**src/rtl/lfsr_ctrl_pkg.sv**
```systemverilog
// lfsr_ctrl_pkg: shared types and constants for the LFSR sequencer.
//   LFSR_W       width of the shared LFSR
//   DEFAULT_SEED power-up seed, also used in place of an all-zero seed
//   state_t      controller state encoding
//   fix_seed()   replaces an all-zero seed with a fallback
package lfsr_ctrl_pkg;

    localparam int LFSR_W = 8;
    localparam logic [LFSR_W-1:0] DEFAULT_SEED = 8'hA5;

    typedef enum logic [2:0] {
        ST_INIT,
        ST_IDLE,
        ST_LOAD,
        ST_RUN,
        ST_DELIVER,
        ST_RECOVER
    } state_t;

    // An all-zero seed would lock the LFSR, so it is never loaded.
    function automatic logic [LFSR_W-1:0] fix_seed(input logic [LFSR_W-1:0] s,
                                                   input logic [LFSR_W-1:0] dflt);
        return (s == '0) ? dflt : s;
    endfunction

endpackage

```
**src/rtl/lfsr_ctrl_if.sv**
```systemverilog
// lfsr_ctrl_if: requester-side bus of the LFSR sequencer.
//   req       per-requester request level
//   grant     one-hot grant
//   rnd_valid one-cycle strobe, rnd_data valid
//   rnd_data  sampled LFSR value (held between strobes)
//   reseed    pulse: capture seed_in for a later reload
//   seed_in   new seed value
// Modports: master = requester side, slave = controller side.
interface lfsr_ctrl_if
    import lfsr_ctrl_pkg::*;
#(
    parameter int NREQ = 4
) ();
    logic [NREQ-1:0]   req;
    logic [NREQ-1:0]   grant;
    logic              rnd_valid;
    logic [LFSR_W-1:0] rnd_data;
    logic              reseed;
    logic [LFSR_W-1:0] seed_in;

    modport master (output req, reseed, seed_in, input grant, rnd_valid, rnd_data);
    modport slave  (input req, reseed, seed_in, output grant, rnd_valid, rnd_data);
endinterface

```
**src/rtl/lfsr_ctrl_rr_arbiter.sv**
```systemverilog
// rr_arbiter: combinational round-robin pick.
//   i_req   request vector
//   i_ptr   index with highest priority this round
//   i_en    when low, no grant is produced
//   o_grant one-hot grant of the first requester at or after i_ptr
//   o_idx   encoded index of o_grant
//   o_found any requester granted
// The pointer register lives in the controller.
module rr_arbiter #(
    parameter int NREQ  = 4,
    parameter int PTR_W = (NREQ > 1) ? $clog2(NREQ) : 1
) (
    input  logic [NREQ-1:0]  i_req,
    input  logic [PTR_W-1:0] i_ptr,
    input  logic             i_en,
    output logic [NREQ-1:0]  o_grant,
    output logic [PTR_W-1:0] o_idx,
    output logic             o_found
);
    // Two passes: positions at/after the pointer first, then the wrapped ones.
    always_comb begin
        o_grant = '0;
        o_idx   = '0;
        o_found = 1'b0;
        if (i_en) begin
            for (int j = 0; j < NREQ; j++) begin
                if (!o_found && i_req[j] && (j >= int'(i_ptr))) begin
                    o_found    = 1'b1;
                    o_grant[j] = 1'b1;
                    o_idx      = PTR_W'(j);
                end
            end
            for (int j = 0; j < NREQ; j++) begin
                if (!o_found && i_req[j] && (j < int'(i_ptr))) begin
                    o_found    = 1'b1;
                    o_grant[j] = 1'b1;
                    o_idx      = PTR_W'(j);
                end
            end
        end
    end
endmodule

```
**src/rtl/lfsr_ctrl.sv**
```systemverilog
// lfsr_ctrl: round-robin sequencer for the shared 8-bit LFSR.
//   i_clock      clock, rising edge
//   i_rst        synchronous active-low reset
//   bus          lfsr_ctrl_if.slave (req/grant/rnd_valid/rnd_data/reseed/seed_in)
//   i_lfsr_q     LFSR state
//   o_lfsr_seed  LFSR seed input
//   o_lfsr_load  LFSR load (1 = load seed)
//   o_lfsr_stp   LFSR stall (1 = hold)
//   o_busy       high whenever the FSM is not in IDLE
// Optional macro LFSR_CTRL_LOCKUP_EN: a zero sample in DELIVER is not
// delivered; the LFSR is reloaded with SEED and the run repeats.
//
//   state   | meaning
//   INIT    | load SEED after reset
//   IDLE    | LFSR stalled; service reseed, else arbitrate
//   LOAD    | load captured seed
//   RUN     | LFSR advances STEPS cycles for the grant holder
//   DELIVER | strobe sample to the grant holder
//   RECOVER | reload SEED after a lockup, then RUN again
module lfsr_ctrl
    import lfsr_ctrl_pkg::*;
#(
    parameter int                NREQ  = 4,
    parameter int                STEPS = 8,
    parameter logic [LFSR_W-1:0] SEED  = DEFAULT_SEED
) (
    input  logic              i_clock,
    input  logic              i_rst,
    lfsr_ctrl_if.slave        bus,
    input  logic [LFSR_W-1:0] i_lfsr_q,
    output logic [LFSR_W-1:0] o_lfsr_seed,
    output logic              o_lfsr_load,
    output logic              o_lfsr_stp,
    output logic              o_busy
);
    localparam int PTR_W = (NREQ > 1) ? $clog2(NREQ) : 1;
    localparam logic [7:0] CNT_INIT = 8'(STEPS - 1);

    state_t            r_state;
    state_t            w_next;
    logic [NREQ-1:0]   r_grant;
    logic [PTR_W-1:0]  r_idx;
    logic [PTR_W-1:0]  r_ptr;
    logic [7:0]        r_cnt;
    logic [LFSR_W-1:0] r_seed;
    logic              r_pend;
    logic [LFSR_W-1:0] r_rnd_data;

    logic [NREQ-1:0]   w_arb_grant;
    logic [PTR_W-1:0]  w_arb_idx;
    logic              w_arb_found;
    logic              w_arb_en;
    logic              w_load;
    logic              w_stp;
    logic [LFSR_W-1:0] w_seed;
    logic              w_valid;
    logic [PTR_W-1:0]  w_ptr_next;

    // Pending reseed outranks requests in IDLE.
    assign w_arb_en   = (r_state == ST_IDLE) && !r_pend;
    assign w_ptr_next = (r_idx == PTR_W'(NREQ - 1)) ? '0 : r_idx + 1'b1;

    rr_arbiter #(
        .NREQ  (NREQ),
        .PTR_W (PTR_W)
    ) u_arb (
        .i_req   (bus.req),
        .i_ptr   (r_ptr),
        .i_en    (w_arb_en),
        .o_grant (w_arb_grant),
        .o_idx   (w_arb_idx),
        .o_found (w_arb_found)
    );

    always_comb begin
        w_next  = r_state;
        w_load  = 1'b0;
        w_stp   = 1'b1;
        w_seed  = SEED;
        w_valid = 1'b0;
        case (r_state)
            ST_INIT: begin
                w_load = 1'b1;
                w_stp  = 1'b0;
                w_next = ST_IDLE;
            end
            ST_IDLE: begin
                if (r_pend)           w_next = ST_LOAD;
                else if (w_arb_found) w_next = ST_RUN;
            end
            ST_LOAD: begin
                w_load = 1'b1;
                w_stp  = 1'b0;
                w_seed = fix_seed(r_seed, SEED);
                w_next = ST_IDLE;
            end
            ST_RUN: begin
                w_stp = 1'b0;
                if (r_cnt == '0) w_next = ST_DELIVER;
            end
            ST_DELIVER: begin
`ifdef LFSR_CTRL_LOCKUP_EN
                if (i_lfsr_q == '0) begin
                    w_next = ST_RECOVER;
                end else begin
                    w_valid = 1'b1;
                    w_next  = ST_IDLE;
                end
`else
                w_valid = 1'b1;
                w_next  = ST_IDLE;
`endif
            end
`ifdef LFSR_CTRL_LOCKUP_EN
            ST_RECOVER: begin
                w_load = 1'b1;
                w_stp  = 1'b0;
                w_next = ST_RUN;
            end
`endif
            default: w_next = ST_INIT;
        endcase
    end

    always_ff @(posedge i_clock) begin
        if (!i_rst) begin
            r_state    <= ST_INIT;
            r_grant    <= '0;
            r_idx      <= '0;
            r_ptr      <= '0;
            r_cnt      <= '0;
            r_seed     <= SEED;
            r_pend     <= 1'b0;
            r_rnd_data <= '0;
        end else begin
            r_state <= w_next;
            // A capture in the LOAD cycle itself stays pending (last capture wins).
            if (bus.reseed) begin
                r_seed <= bus.seed_in;
                r_pend <= 1'b1;
            end else if (r_state == ST_LOAD) begin
                r_pend <= 1'b0;
            end
            if (w_arb_found) begin
                r_grant <= w_arb_grant;
                r_idx   <= w_arb_idx;
                r_cnt   <= CNT_INIT;
            end else if ((r_state == ST_RUN) && (r_cnt != '0)) begin
                r_cnt <= r_cnt - 1'b1;
            end
`ifdef LFSR_CTRL_LOCKUP_EN
            else if (r_state == ST_RECOVER) begin
                r_cnt <= CNT_INIT;
            end
`endif
            if (w_valid) begin
                r_rnd_data <= i_lfsr_q;
                r_grant    <= '0;
                r_ptr      <= w_ptr_next;
            end
        end
    end

    // While reset is held the FSM sits in INIT, but the LFSR must stay
    // stalled and unloaded until reset is released.
    assign o_lfsr_load   = w_load & i_rst;
    assign o_lfsr_stp    = w_stp | ~i_rst;
    assign o_lfsr_seed   = w_seed;
    assign o_busy        = (r_state != ST_IDLE);
    assign bus.grant     = r_grant;
    assign bus.rnd_valid = w_valid;
    // The LFSR is stalled in DELIVER, so its output is stable for the strobe.
    assign bus.rnd_data  = w_valid ? i_lfsr_q : r_rnd_data;

endmodule

```
**src/flat_wrapper.sv**
```systemverilog
// flat-port wrapper written by rule: the top's interface ports become plain ports
module lfsr_ctrl_flat import lfsr_ctrl_pkg::*;
#(
    parameter int                NREQ  = 4,
    parameter int                STEPS = 8,
    parameter logic [LFSR_W-1:0] SEED  = DEFAULT_SEED
)
  (i_clock, i_rst, i_lfsr_q, o_lfsr_seed, o_lfsr_load, o_lfsr_stp, o_busy, bus_req, bus_reseed, bus_seed_in, bus_grant, bus_rnd_valid, bus_rnd_data);
  lfsr_ctrl_if #(.NREQ(NREQ)) bus_i ();
  input  logic i_clock;
  input  logic i_rst;
  input  logic [LFSR_W-1:0] i_lfsr_q;
  output logic [LFSR_W-1:0] o_lfsr_seed;
  output logic o_lfsr_load;
  output logic o_lfsr_stp;
  output logic o_busy;
  input wire logic [$bits(bus_i.req)-1:0] bus_req;
  input wire logic [$bits(bus_i.reseed)-1:0] bus_reseed;
  input wire logic [$bits(bus_i.seed_in)-1:0] bus_seed_in;
  output wire logic [$bits(bus_i.grant)-1:0] bus_grant;
  output wire logic [$bits(bus_i.rnd_valid)-1:0] bus_rnd_valid;
  output wire logic [$bits(bus_i.rnd_data)-1:0] bus_rnd_data;
  assign bus_i.req = bus_req;
  assign bus_i.reseed = bus_reseed;
  assign bus_i.seed_in = bus_seed_in;
  assign bus_grant = bus_i.grant;
  assign bus_rnd_valid = bus_i.rnd_valid;
  assign bus_rnd_data = bus_i.rnd_data;
  lfsr_ctrl #(.NREQ(NREQ), .STEPS(STEPS), .SEED(SEED)) u_core (.i_clock(i_clock), .i_rst(i_rst), .bus(bus_i), .i_lfsr_q(i_lfsr_q), .o_lfsr_seed(o_lfsr_seed), .o_lfsr_load(o_lfsr_load), .o_lfsr_stp(o_lfsr_stp), .o_busy(o_busy));
endmodule
```
**config.mk**
```make
export PLATFORM = asap7
export DESIGN_NAME = lfsr_ctrl_flat
export DESIGN_NICKNAME = d
export VERILOG_FILES = /design/src/rtl/lfsr_ctrl_pkg.sv /design/src/rtl/lfsr_ctrl_if.sv /design/src/rtl/lfsr_ctrl_rr_arbiter.sv /design/src/rtl/lfsr_ctrl.sv /design/src/flat_wrapper.sv
export SDC_FILE = /design/constraint.sdc
export NUM_CORES = 1
export LEC_CHECK = 0
export BUFFER_PORTS_ARGS = -buffer_cell BUFx4_ASAP7_75t_R
export CAP_MARGIN = 20
export CORE_MARGIN = 0.75
export CORE_UTILIZATION = 41
export CORNER = WC
export DETAILED_ROUTE_END_ITERATION = 16
export PLACE_DENSITY_LB_ADDON = 0.15
export SLEW_MARGIN = 5
export SYNTH_ARGS = -nofsm -noshare
export SYNTH_HDL_FRONTEND = slang
export SYNTH_SLANG_ARGS = --single-unit
```
**constraint.sdc**
```tcl
# times in ps, capacitances in fF
create_clock -name i_clock -period 377 [get_ports i_clock]
set_input_delay 18.85 -clock i_clock [delete_from_list [all_inputs] [get_ports i_clock]]
set_output_delay 18.85 -clock i_clock [all_outputs]
set_load 0.5 [all_outputs]
```
# Word level (Yosys, flattened, before mapping)
# Index checks and enable logic that the tools add are counted.
[word_totals] reg_bits=36 latchBits=0 ram_bits=0 rom_bits=0 in_bits=23 output_inout_bits=24 word_cells=104 memories=0
[classes] n_addsub=2 mul=0 div_mod_pow=0 order_cmp=6 n_eq_ne=8 shift=0 muxes=43 bitwise_logic=3 reduce_logical=33
[ops] operator="two-way mux 1 bit" n=26
[ops] operator="two-way mux 8 bit" n=3
[ops] operator="logical NOT 8 bit" n=2
[ops] operator="two-way mux 3 bit" n=5
[ops] operator="logical AND 1 bit" n=14
[ops] operator="two-way mux 2 bit" n=7
[ops] operator="case mux 3 bit (3 select lines)" n=1
[ops] operator="nonzero test 8 bit" n=1
[ops] operator="subtractor 8 x 1 -> 8 bit (second input constant)" n=1
[ops] operator="logical NOT 1 bit" n=7
[ops] operator="== test 3 x 2 -> 1 bit (second input constant)" n=2
[ops] operator="OR reduction 2 bit" n=3
[ops] operator="OR reduction 3 bit" n=2
[ops] operator=">= comparator 1 x 2 -> 1 bit (first input constant)" n=2
[ops] operator="< comparator 1 x 2 -> 1 bit (first input constant)" n=2
[ops] operator="two-way mux 4 bit" n=1
[ops] operator="nonzero test 2 bit" n=2
[ops] operator="== test 3 x 1 -> 1 bit (second input constant)" n=1
[ops] operator="== test 3 bit (second input constant)" n=1
[ops] operator="logical NOT 3 bit" n=1
[ops] operator="inequality test 3 x 1 -> 1 bit (second input constant)" n=1
[ops] operator="inequality test 3 x 2 -> 1 bit (second input constant)" n=1
[ops] operator="adder 2 x 1 -> 2 bit (second input constant)" n=1
[ops] operator="== test 2 bit (second input constant)" n=1
[ops] operator="other kinds (7)" n=7

# Longest topological paths before layout
# Gate-level depths: netlist (run 1).
[logic_depth] ltp_word=36 depth_mapped=7 mapped_depth_nobuf=5

# By module
# A second synthesis (run 1) with hierarchy kept.
[hier_totals] cells_unflattened=250 area_unflattened_um2=29.976
[by_module_without_submodules] module="lfsr_ctrl" instances=1 cells_each=221 area_each_um2=27.090 seq_area_each_um2=10.498
[by_module_without_submodules] module="rr_arbiter" instances=1 cells_each=29 area_each_um2=2.887 seq_area_each_um2=0.000

# Worst setup path after synthesis (run 1)
# Ideal clock, no wire load.
[synth_path] path_kind="register -> register" from="register u_core.r_state[0]" to="register u_core.r_cnt[7]" setup_ps=7.9 arrival_time_ps=371.1 t_required_ps=369.1 setup_slack_ps=-2.0 path_stages_with_launch=7 n_path_buf=2 period_less_slack_ps=379.0 path_cell_list="DFFHQNx1 INVx1 AND5x1 BUFx6f NOR2x1 OA211x2 BUFx6f"
[synth_via] elab_chain_len=4 word_cells_on_any_way=6 classes_between="eq/ne (2); mux (1); reduce/logical (3)"
[synth_lines] element="start, declared" line="lfsr_ctrl.sv:39" rtl="state_t r_state;"
[synth_lines] element="start signal, assigned" line="lfsr_ctrl.sv:136" rtl="r_state <= w_next;"
[synth_lines] element="== test 3 x 1 -> 1 bit" line="lfsr_ctrl.sv:60" rtl="assign w_arb_en = (r_state == ST_IDLE) && !r_pend;"
[synth_lines] element="logical AND 1 bit" line="lfsr_ctrl.sv:60"
[synth_lines] element="two-way mux 1 bit" line="lfsr_ctrl_rr_arbiter.sv:25" rtl="if (i_en) begin"
[synth_lines] element="OR reduction 2 bit (no line)"
[synth_lines] element="end signal, assigned" line="lfsr_ctrl.sv:149" rtl="r_cnt <= r_cnt - 1'b1;"
[synth_lines] element="end, declared" line="lfsr_ctrl.sv:44" rtl="logic [7:0] r_cnt;"
# Several ways; a longest one is shown, not always the timed one.
# A chain may end at the register's enable or synchronous reset.

# Final worst setup path (run 1)
[layout_path] from="register u_core.r_state[0]" to="output bus_rnd_data[6]"
[layout_via] elab_chain_len=3
[layout_lines] element="== test 3 bit" line="lfsr_ctrl.sv:81" rtl="case (r_state)"
[layout_lines] element="two-way mux 1 bit" line="lfsr_ctrl.sv:81"
[layout_lines] element="two-way mux 8 bit" line="lfsr_ctrl.sv:173" rtl="assign bus.rnd_data = w_valid ? i_lfsr_q : r_rnd_data;"
[layout_lines] element="end, declared" line="flat_wrapper.sv:22" rtl="output wire logic [$bits(bus_i.rnd_data)-1:0] bus_rnd_data;"
# Every way passes these cells.

==> impl_metrics.csv, run 1 <==
group,metric,value,unit
outcome,status,"finished with violations",
outcome,violations,"setup timing",
synthesis,synth_area,28.5,um2
routing,avgViaCountPerCell,5.86,
placed_design,pre_cts_slack,21.4,ps
placed_design,place_inst,327,
floorplanning,dieArea,96.9,um2
floorplanning,num_rows,30,
synthesis,synth_common_cells,"DFFHQNx1, INVx1, NOR2x1",
power,switchingPower,54.1,uW
synthesis,synthTopCellsByArea,"DFFHQNx1, OA211x2, NOR2x1, OA21x2, NAND2x1",
routing,drt-initial-drc-count,33,
grt,grt_pass1_vias,2058,
finish,areaGrowthSynthToFinish,38.5,%
clock_tree,clock_latency,79,ps
critical_path,worstReg2RegStart,"u_core.r_state[0]$_SDFFE_PN0P_",
grt,grt.total_usage,0.0665,
power,pwr-share-comb,0.231,
min_path,hp-class,"in -> reg",
power,cellPowerDensity,5410,nW/um2
finish,drive_above_1_share,0.614,
floorplanning,start_util,0.424,
placed_design,gp_congestion,0.523,
finish,fin_nets,328,
critical_path,rrSetupSlack,-30,ps
sta,setup_violations,20,
routing,drt-m2-wl,214,um
sta,whs,8.48,ps
critical_path,startpoint_type,"flip-flop",
clock_tree,cts_buffers,5,
routing,ant_nets,0,
synthesis,synth_ff_type,"DFFHQNx1",
clock_tree,cts_sinks,36,
sta,hold_viol_final,0,
sta,fmax,2390,MHz
sta,post-route-min-period,419,ps
floorplanning,die_width,9.84,um
floorplanning,die_y,9.84,um
synthesis,synth_top_cell_area_share,0.368,
grt,grt_max_degree,32,
clock_tree,cts_root_buffer,"BUFx2",
sta,skew,9.46,ps
floorplanning,coreArea,67.4,um2
clock_tree,htreeDepth,2,
synthesis,ys_types,24,
finish,final_area,39.5,um2
run,max-cap-violations,0,
grt,grt-ovfl-total,0,
critical_path,crit_type,"reg -> out",
critical_path,rr_endpoint,"u_core.r_cnt[3]$_SDFFE_PP0P_",
placed_design,numPortBuffers,46,
finish,final_cells,366,
synthesis,syn_avg_cell_area,0.122,um2
grt,grt_pass1_wl,857,um
clock_tree,cts_tree,"built",
power,ir_worst_vdd,0.00219,V
power,switching_share,0.253,
sta,setup_slack,-42.1,ps
critical_path,end_kind,"primary output",
floorplanning,ios,47,
synthesis,seq_area_frac_synth,0.368,
synthesis,ys_seq_elements,36,
placed_design,post-dp-hpwl,353,um
routing,wl_m3,248,um
finish,ff_latch_area,10.5,um2
critical_path,worst_ep_required_time,358,ps
routing,routed_wl,520,um
synthesis,syn_inst,234,
sta,worstMarginPinSlew,192,ps
placed_design,postPlaceCellArea,33.7,um2
finish,multi_input_area,16.2,um2
power,pwr-share-clk,0.313,
routing,wl_per_cell,1.42,um
critical_path,endpoint,"bus_rnd_data[6]",
routing,wl_m4,34,um
routing,first_pass_iters,4,
clock_tree,clkTransAtPathRegs,56,ps
finish,diodes,0,
synthesis,synth_fp_nets,257,
sta,max_slew_margin,0.400,
synthesis,ys_warn_count,1,
sta,timing.setup.tns,-575,ps
critical_path,crit_start,"u_core.r_state[0]$_SDFFE_PN0P_",
power,p_leak,0.637,uW
synthesis,async_reset_ff_frac,0,
sta,drv_slew,0,
critical_path,reg2regPathDepth,7,
power,p_int,159,uW
sta,rsz0062_at_grt,"true",
clock_tree,cts.path.max_buffers,2,
synthesis,synth_area_leader_cell,"DFFHQNx1",
sta,period_share,1.11,
critical_path,path_max_fanout,5,
power,p_seq_frac,0.456,
finish,fillCellCount,357,
routing,drc_errors,0,
critical_path,cp.arrival,400,ps
synthesis,yosysMostFrequentCell,"DFFHQNx1",
routing,vias,2145,
## cell families after synthesis
family / Yosys count / synth area share
XOR/XNOR: 1 / 0.00562
AND/OR/NAND/NOR: 93 / 0.293
buffers and inverters: 49 / 0.115
flip-flops: 36 / 0.368
AO/OA/AOI/OAI: 55 / 0.219
## per-layer routing
layer / global-route usage / part of all wire
M7: 0 / 0
M6: 0 / 0
M5: 0.0239 / 0.040
M4: 0.0225 / 0.065
M3: 0.132 / 0.48
M2: 0.145 / 0.41
## cell usage in the layout, fill, tap and decap left out, types with 2 or more instances in the layout
cell / netlist / layout
OR3x1: 6 / 6
AOI21x1: 5 / 5
OA21x2: 18 / 18
AND5x1: 3 / 2
OAI21x1: 2 / 2
BUFx2: 19 / 40
NOR2x1: 22 / 9
BUFx4f: 0 / 10
OA31x2: 2 / 2
OA211x2: 19 / 19
DFFHQNx1: 36 / 36
BUFx6f: 5 / 14
BUFx3: 2 / 3
NAND2x1: 19 / 18
INVx2: 0 / 2
BUFx4: 0 / 29
AND2x2: 13 / 9
OR2x2: 17 / 16
INVx1: 23 / 21
AND4x1: 8 / 7
AO21x1: 6 / 6
NOR2x2: 0 / 13
AND3x1: 4 / 3
AND2x4: 0 / 4
## how the worst min path moves through the flow
stage                     cells past startpoint           start                          endpoint  slack (ps)
after floorplan                               2           i_rst     u_core.r_seed[0]$_SDFFE_PN1P_          51
after global placement                        2  bus_seed_in[1]     u_core.r_seed[1]$_SDFFE_PN0P_          87
after detailed placement                      2  bus_seed_in[1]     u_core.r_seed[1]$_SDFFE_PN0P_          87
after CTS                                     2           i_rst  u_core.bus.grant[2]$_SDFFE_PP0P_           3
after global routing                          3     i_lfsr_q[1]   u_core.r_rnd_data[1]$_SDFF_PN0_         0.6
final                                         3     i_lfsr_q[1]   u_core.r_rnd_data[1]$_SDFF_PN0_           8
## flip-flops by register name, summed over array words and instances, names as in the netlist
signal and flops:
u_core.r_seed 8, u_core.bus.grant 4, u_core.r_ptr 2, u_core.r_cnt 8, u_core.r_pend 1, u_core.r_rnd_data 8, u_core.r_state 3, u_core.r_idx 2
## critical path, stage by stage, from the launching register on
cell and delay (ps):
DFFHQNx1 96, INVx2 17, OR3x1 50, INVx2 30, BUFx6f 42, NOR2x2 19
OR2x2 39, BUFx6f 25
## what timing repair did
| action | in CTS | in global routing |
|---|---|---|
| setup buffers | 15 | 13 |
| resized for setup | 50 | 21 |
| pin swaps | 15 | 11 |
| cloned | 2 | 0 |
| endpoints found under the setup margin | 17 | 28 |
| endpoints found under the hold margin | 5 | 1 |
| hold buffers | 5 | 1 |
## through the flow
step / power [uW] / util
floorplan: 133 / -
global placement: 143 / 0.501
detailed placement: 143 / 0.501
CTS: 212 / 0.561
global route: 221 / 0.587
finish: 214 / 0.587
## power groups by stage
stage	logic, uW	registers, uW	clock network, uW
2_1_floorplan	30.5	102	0
3_3_place_gp	41.3	102	0
3_5_place_dp	41.3	102	0
4_1_cts	46.1	97.4	68.1
5_1_grt	52.0	97.9	70.6
6_report	49.4	97.5	67.0
## area by class of cell
type	count	area share
Sequential cell	36	0.266
Multi-Input combinational cell	149	0.410
Inverter	23	0.0262
Timing Repair Buffer	90	0.229
Clock buffer	8	0.0251
Tap cell	60	0.0443
Power figures use the tool's default switching activity.
==> run 2: changes to the inputs <==
Settings changed: ABC_CLOCK_PERIOD_IN_PS set to 352.
Clock period 377 ps to 352 ps, I/O delays scaled along.
==> run 2 against run 1 <==
  * The flow still finishes with violations (setup timing)
  * Critical path type unchanged
  * Final cell count is 1.9% higher
  * Critical endpoint is now bus_rnd_data[2]
  * Critical path depth stayed put
  * Clock power is 26% lower
  * Sequential share of layout area is 0.059 points higher
  * Sequential power is 7% higher
  * Routed wire length is 3.7% higher
  * Cell area is 0.22% lower
  * Non-clock buffer count is 8 higher
  * Via count is 1.9% higher
  * Worst hold slack better by 2.6 ps
  * Global-route usage is 0.12 points higher
  * Clock skew is 1.2 ps lower
==> impl_metrics.csv, run 2 (synthesis gave the netlist of run 1 again) <==
group,metric,value,unit
sta,drv_slew,0,
placed_design,post-dp-hpwl,367,um
placed_design,numPortBuffers,46,
sta,worstMarginPinSlew,197,ps
clock_tree,cts.path.max_buffers,2,
finish,diodes,0,
grt,grt-ovfl-total,0,
clock_tree,cts_sinks,36,
routing,drc_errors,0,
critical_path,startpoint_type,"flip-flop",
critical_path,cp.arrival,390,ps
power,switchingPower,56.4,uW
sta,timing.setup.tns,-818,ps
routing,avgViaCountPerCell,5.86,
critical_path,end_kind,"primary output",
power,pwr-share-comb,0.259,
clock_tree,cts_buffers,5,
critical_path,crit_type,"reg -> out",
floorplanning,die_width,9.84,um
clock_tree,cts_tree,"built",
clock_tree,htreeDepth,2,
placed_design,pre_cts_slack,13.5,ps
sta,skew,8.23,ps
grt,gr-max-usage-layer,"M2",
power,cellPowerDensity,5280,nW/um2
routing,ant_nets,0,
critical_path,worst_ep_required_time,334,ps
grt,grt.total_usage,0.0677,
sta,max_slew_margin,0.385,
sta,post-route-min-period,408,ps
clock_tree,cts_root_buffer,"BUFx2",
finish,layout_common_cells,"BUFx2, BUFx4, DFFHQNx1",
routing,vias,2185,
floorplanning,ios,47,
sta,setup_slack,-55.5,ps
grt,grt_util_m2,0.153,
routing,routed_wl,539,um
run,max-cap-violations,0,
outcome,violations,"setup timing",
routing,drt-initial-drc-count,67,
floorplanning,start_util,0.424,
power,p_seq_frac,0.502,
placed_design,gp_congestion,0.528,
finish,areaGrowthSynthToFinish,38.1,%
sta,rsz0062_at_grt,"true",
power,p_leak,0.634,uW
power,ir_worst_vdd,0.00174,V
grt,gr-usage-m3,0.128,
finish,final_common_cell,"BUFx2",
clock_tree,clkTransAtPathRegs,50,ps
power,pwr-share-clk,0.239,
floorplanning,dieArea,96.9,um2
sta,period_share,1.16,
finish,largestRegisters,"u_core.r_cnt (8), u_core.r_rnd_data (8), u_core.r_seed (8)",
sta,fmax,2450,MHz
grt,use_m4,0.0221,
sta,hold_viol_final,0,
finish,drive_above_1_share,0.620,
outcome,status,"finished with violations",
floorplanning,die_y,9.84,um
sta,whs,11.1,ps
floorplanning,num_rows,30,
routing,wl_per_cell,1.45,um
grt,grt_pass1_wl,865,um
power,p_int,151,uW
grt,grt_pass1_vias,2023,
finish,fin_nets,336,
clock_tree,clock_latency,77,ps
grt,grt_max_degree,20,
critical_path,path_max_fanout,5,
power,switching_share,0.271,
min_path,hp-class,"in -> reg",
finish,fillCellCount,358,
routing,first_pass_iters,2,
floorplanning,coreArea,67.4,um2
sta,setup_violations,24,
-- run 2: cell types whose count changed in the layout (fill, tap and decap cells not counted), moves of 2 or more --
cell / previous run / this run
BUFx4: 29 / 37
BUFx4f: 10 / 3
BUFx2: 40 / 46
NOR2x1: 9 / 12
NOR2x2: 13 / 10
AND2x2: 9 / 7
AND2x4: 4 / 6
BUFx3: 3 / 5
-- run 2: timing repair --
| action | 4_1_cts | 5_1_grt |
|---|---|---|
| hold endpoints to repair | 11 | 1 |
| cloned | 2 | 0 |
| resized for setup | 41 | 10 |
| pin swaps | 11 | 2 |
| hold buffers | 5 | 1 |
| setup buffers | 10 | 11 |
| setup endpoints to repair | 18 | 27 |
-- run 2: critical path, cell delays in order (launching register included) --
cell,delay (ps)
DFFHQNx1,94
INVx2,17
OR3x1,52
INVx2,26
BUFx6f,40
NOR2x2,19
OR2x2,39
BUFx6f,25
-- run 2: final timing paths --
| path | from | end | slack [ps] | depth (start not counted) |
|---|---|---|---|---|
| max | u_core.r_state[1]$_SDFFE_PN0P_ | bus_rnd_data[2] | -56 | 7 |
| min | i_lfsr_q[2] | u_core.r_rnd_data[2]$_SDFF_PN0_ | 11 | 3 |
| max reg2reg | u_core.r_state[2]$_SDFFE_PN0P_ | u_core.r_cnt[6]$_SDFFE_PP0P_ | -14 | 6 |
| min reg2reg | u_core.r_seed[2]$_SDFFE_PN1P_ | u_core.r_seed[2]$_SDFFE_PN1P_ | 114 | 2 |
-- run 2: per-layer routing --
metal  wire length (um)  vias up
M1                    -      927
M2                  229     1134
M3                  251       94
M4                   34       30
M5                   23        0
M6                    0        0
M7                    0        -
-- run 2: layout make-up --
type                       count  area (um2)  area share
multi-input combinational    149        16.2       0.410
clock buffer                   7       0.598      0.0152
timing repair buffer          98        9.36       0.237
sequential                    36        10.5       0.266
tap                           60        1.75      0.0444
inverter                      23        1.05      0.0266
-- run 2: metrics by stage --
stage               utilization  cell area, um2  total power (uW)  std cells
floorplan                     -            28.9               143        234
global placement          0.516            34.8               156        337
detailed placement        0.516            34.8               156        337
CTS                       0.566            38.1               206        361
global route              0.585            39.4               215        373
finish                    0.585            39.4               208        373
-- run 2: power by group through the flow --
| stage | Sequential [uW] | Clock [uW] | Combinational [uW] |
|---|---|---|---|
| 3_5_place_dp | 108 | 0 | 47.3 |
| 4_1_cts | 104 | 50.4 | 50.7 |
| 6_report | 104 | 49.8 | 53.9 |
| 5_1_grt | 105 | 53.4 | 56.8 |
| 3_3_place_gp | 108 | 0 | 47.4 |
| 2_1_floorplan | 109 | 0 | 33.3 |
==> run 3: changes to the inputs <==
Settings changed: ABC_AREA set to 1.
==> run 3 against run 2 <==
  * First-iteration DRC count shrank 73%
  * Global-route usage grew 0.75 points
  * Final cell count grew 2.1%
  * Die area shrank 4.9%
  * Sequential share of layout area shrank 0.53 points
  * Clock power grew 11%
  * Clock skew grew 1.0 ps
  * Combinational power grew 54%
  * Utilization grew 5.3 points
  * The flow still finishes with violations (setup timing)
  * Area after synthesis shrank 5.8%
  * Non-clock buffer count grew 12
==> impl_metrics.csv, run 3 <==
group,metric,value,unit
synthesis,synth_common_cells,"DFFHQNx1, INVx1, NAND2x1",
synthesis,synth_area_leader_cell,"DFFHQNx1",
critical_path,startpoint_type,"flip-flop",
floorplanning,start_util,0.427,
critical_path,path_buf_inv,3,
critical_path,cp_common_cell,"NOR2x2",
critical_path,worst_path_max_delay_cell,"DFFHQNx1",
finish,largestRegisters,"u_core.r_cnt (8), u_core.r_rnd_data (8), u_core.r_seed (8)",
routing,drt-initial-drc-count,18,
sta,setup_violations,31,
floorplanning,coreArea,63.0,um2
power,cellPowerDensity,6110,nW/um2
critical_path,worstPathCellList,"BUFx3 -> NAND2x2 -> NOR2x2 -> BUFx12f -> NOR2x2 -> AO21x1 -> BUFx4f",
finish,layout_common_cells,"BUFx2, DFFHQNx1, BUFx4",
floorplanning,ios,47,
floorplanning,die_y,9.60,um
synthesis,ys_warn_count,1,
clock_tree,clkTransAtPathRegs,51,ps
finish,fillCellCount,333,
floorplanning,num_rows,29,
placed_design,numPortBuffers,46,
synthesis,synthTopCellsByArea,"DFFHQNx1, NAND2x1, AOI21x1, AO21x1, NOR2x1",
routing,avgViaCountPerCell,5.57,
outcome,status,"finished with violations",
critical_path,worstReg2RegStart,"u_core.r_state[2]$_SDFFE_PN0P_",
grt,grt-ovfl-total,0,
critical_path,crit_start,"u_core.r_state[1]$_SDFFE_PN0P_",
sta,setup_slack,-40.7,ps
critical_path,worst_ep_required_time,334,ps
run,max-cap-violations,0,
min_path,hp-class,"in -> reg",
finish,diodes,0,
floorplanning,die_width,9.60,um
placed_design,post-dp-hpwl,360,um
synthesis,synth_fp_nets,240,
synthesis,synth_area,26.9,um2
sta,drv_slew,0,
routing,routed_wl,505,um
synthesis,syn_avg_cell_area,0.124,um2
finish,final_area,40.2,um2
clock_tree,cts.path.max_buffers,2,
sta,rsz0062_at_grt,"true",
synthesis,ys_types,25,
sta,max_slew_margin,0.556,
critical_path,slowest_delay,89,ps
routing,ant_nets,0,
synthesis,syn_inst,217,
placed_design,pre_cts_slack,-7.70,ps
synthesis,seq_area_frac_synth,0.390,
clock_tree,cts_sinks,36,
routing,vias,2122,
finish,drive_above_1_share,0.514,
floorplanning,dieArea,92.2,um2
sta,hold_viol_final,0,
synthesis,synth_ff_type,"DFFHQNx1",
clock_tree,cts_buffers,5,
clock_tree,htreeDepth,2,
sta,fmax,2550,MHz
grt,grt.total_usage,0.0752,
clock_tree,cts_root_buffer,"BUFx2",
clock_tree,clock_latency,80,ps
grt,grt_max_degree,20,
critical_path,path_max_fanout,5,
min_path,worstHoldStart,"i_lfsr_q[1]",
routing,wl_per_cell,1.33,um
finish,final_cells,381,
synthesis,ys_seq_elements,36,
synthesis,synth_top_cell_area_share,0.390,
synthesis,yosysMostFrequentCell,"DFFHQNx1",
grt,grt_pass1_wl,874,um
sta,period_share,1.12,
sta,worstMarginPinSlew,142,ps
placed_design,place_inst,333,
synthesis,async_reset_ff_frac,0,
routing,drc_errors,0,
power,ir_worst_vdd,0.00175,V
placed_design,postPlaceCellArea,34.1,um2
sta,post-route-min-period,393,ps
clock_tree,cts_tree,"built",
finish,final_common_cell,"BUFx2",
routing,first_pass_iters,2,
grt,grt_pass1_vias,2096,
sta,whs,8.17,ps
sta,skew,9.24,ps
power,p_leak,0.610,uW
critical_path,crit_family,"buffers and inverters",
critical_path,crit_type,"reg -> out",
critical_path,end_kind,"primary output",
placed_design,gp_congestion,0.518,
finish,areaGrowthSynthToFinish,49.6,%
outcome,violations,"setup timing",
finish,fin_nets,345,
critical_path,cp.arrival,375,ps
==> run 3: changes by cell type after synthesis, moves of 4 or more <==
cell / delta
INVx1: +4
NAND2x1: +7
OR2x2: -17
OAI21x1: +4
OA21x2: -16
AOI21x1: +14
AND4x1: -6
BUFx2: -11
AO21x1: +18
OA211x2: -14
==> run 3: layer usage <==
| metal | vias to the layer above | global-route usage | routed length, um |
|---|---|---|---|
| M4 | 33 | 0.0315 | 40 |
| M5 | 0 | 0.0248 | 23 |
| M1 | 904 | - | - |
| M3 | 101 | 0.147 | 238 |
| M7 | - | 0 | 0 |
| M2 | 1084 | 0.164 | 203 |
| M6 | 0 | 0 | 0 |
==> run 3: worst register-to-register path: stages, from the launching register on <==
cell	delay (ps)
DFFHQNx1	94
BUFx3	40
BUFx6f	28
AND3x4	39
OAI21x1	27
BUFx3	49
XNOR2x2	55
AOI21x1	17
==> run 3: power by group <==
group	total, uW	switching [uW]	leakage [uW]	internal (uW)
clock	55.4	31.6	0.0110	23.8
sequential	108	3.93	0.0976	104
combinational	82.8	37.7	0.502	44.6
==> run 3: logic make-up (layout without fill, tap and decap cells) <==
family | count (synthesis) | count (layout) | synth area share
xor gates and xnor gates | 3 | 3 | 0.0179
AOI/OAI and AO/OA | 58 | 58 | 0.225
and+or+nand+nor | 80 | 80 | 0.279
DFF | 36 | 36 | 0.390
buffers and inverters | 40 | 146 | 0.0873
==> run 3: final timing paths <==
path | to | slack [ps] | cells past startpoint
hold / removal | u_core.r_rnd_data[1]$_SDFF_PN0_ | 8 | 3
hold reg to reg | u_core.bus.grant[2]$_SDFFE_PP0P_ | 78 | 1
setup / recovery | bus_rnd_data[4] | -41 | 7
setup reg to reg | u_core.r_cnt[0]$_SDFFE_PN0P_ | -22 | 7
==> run 3: stage by stage <==
step | utilization | power [uW] | setup TNS [ps]
2_1_floorplan | - | 156 | -99.4
3_3_place_gp | 0.542 | 174 | -5.92
3_5_place_dp | 0.542 | 174 | -17.6
4_1_cts | 0.620 | 241 | -810
5_1_grt | 0.639 | 256 | -1273
6_report | 0.639 | 246 | -745
==> run 3: what timing repair did <==
action,4_1_cts,5_1_grt
hold buffers,10,1
gates resized for setup,53,13
setup buffers,17,10
endpoints found under the setup margin,30,36
pin swaps,18,23
endpoints found under the hold margin,10,5
gates cloned,2,0
==> run 3: layout make-up <==
type | instances | area, um2 | area share
multi-input cells | 141 | 15.2 | 0.379
repair buffers | 110 | 10.8 | 0.268
flip-flops and latches | 36 | 10.5 | 0.261
well taps | 58 | 1.69 | 0.0420
inverters | 28 | 1.30 | 0.0322
clock buffers | 7 | 0.642 | 0.0159
clock inverters | 1 | 0.0729 | 0.00181
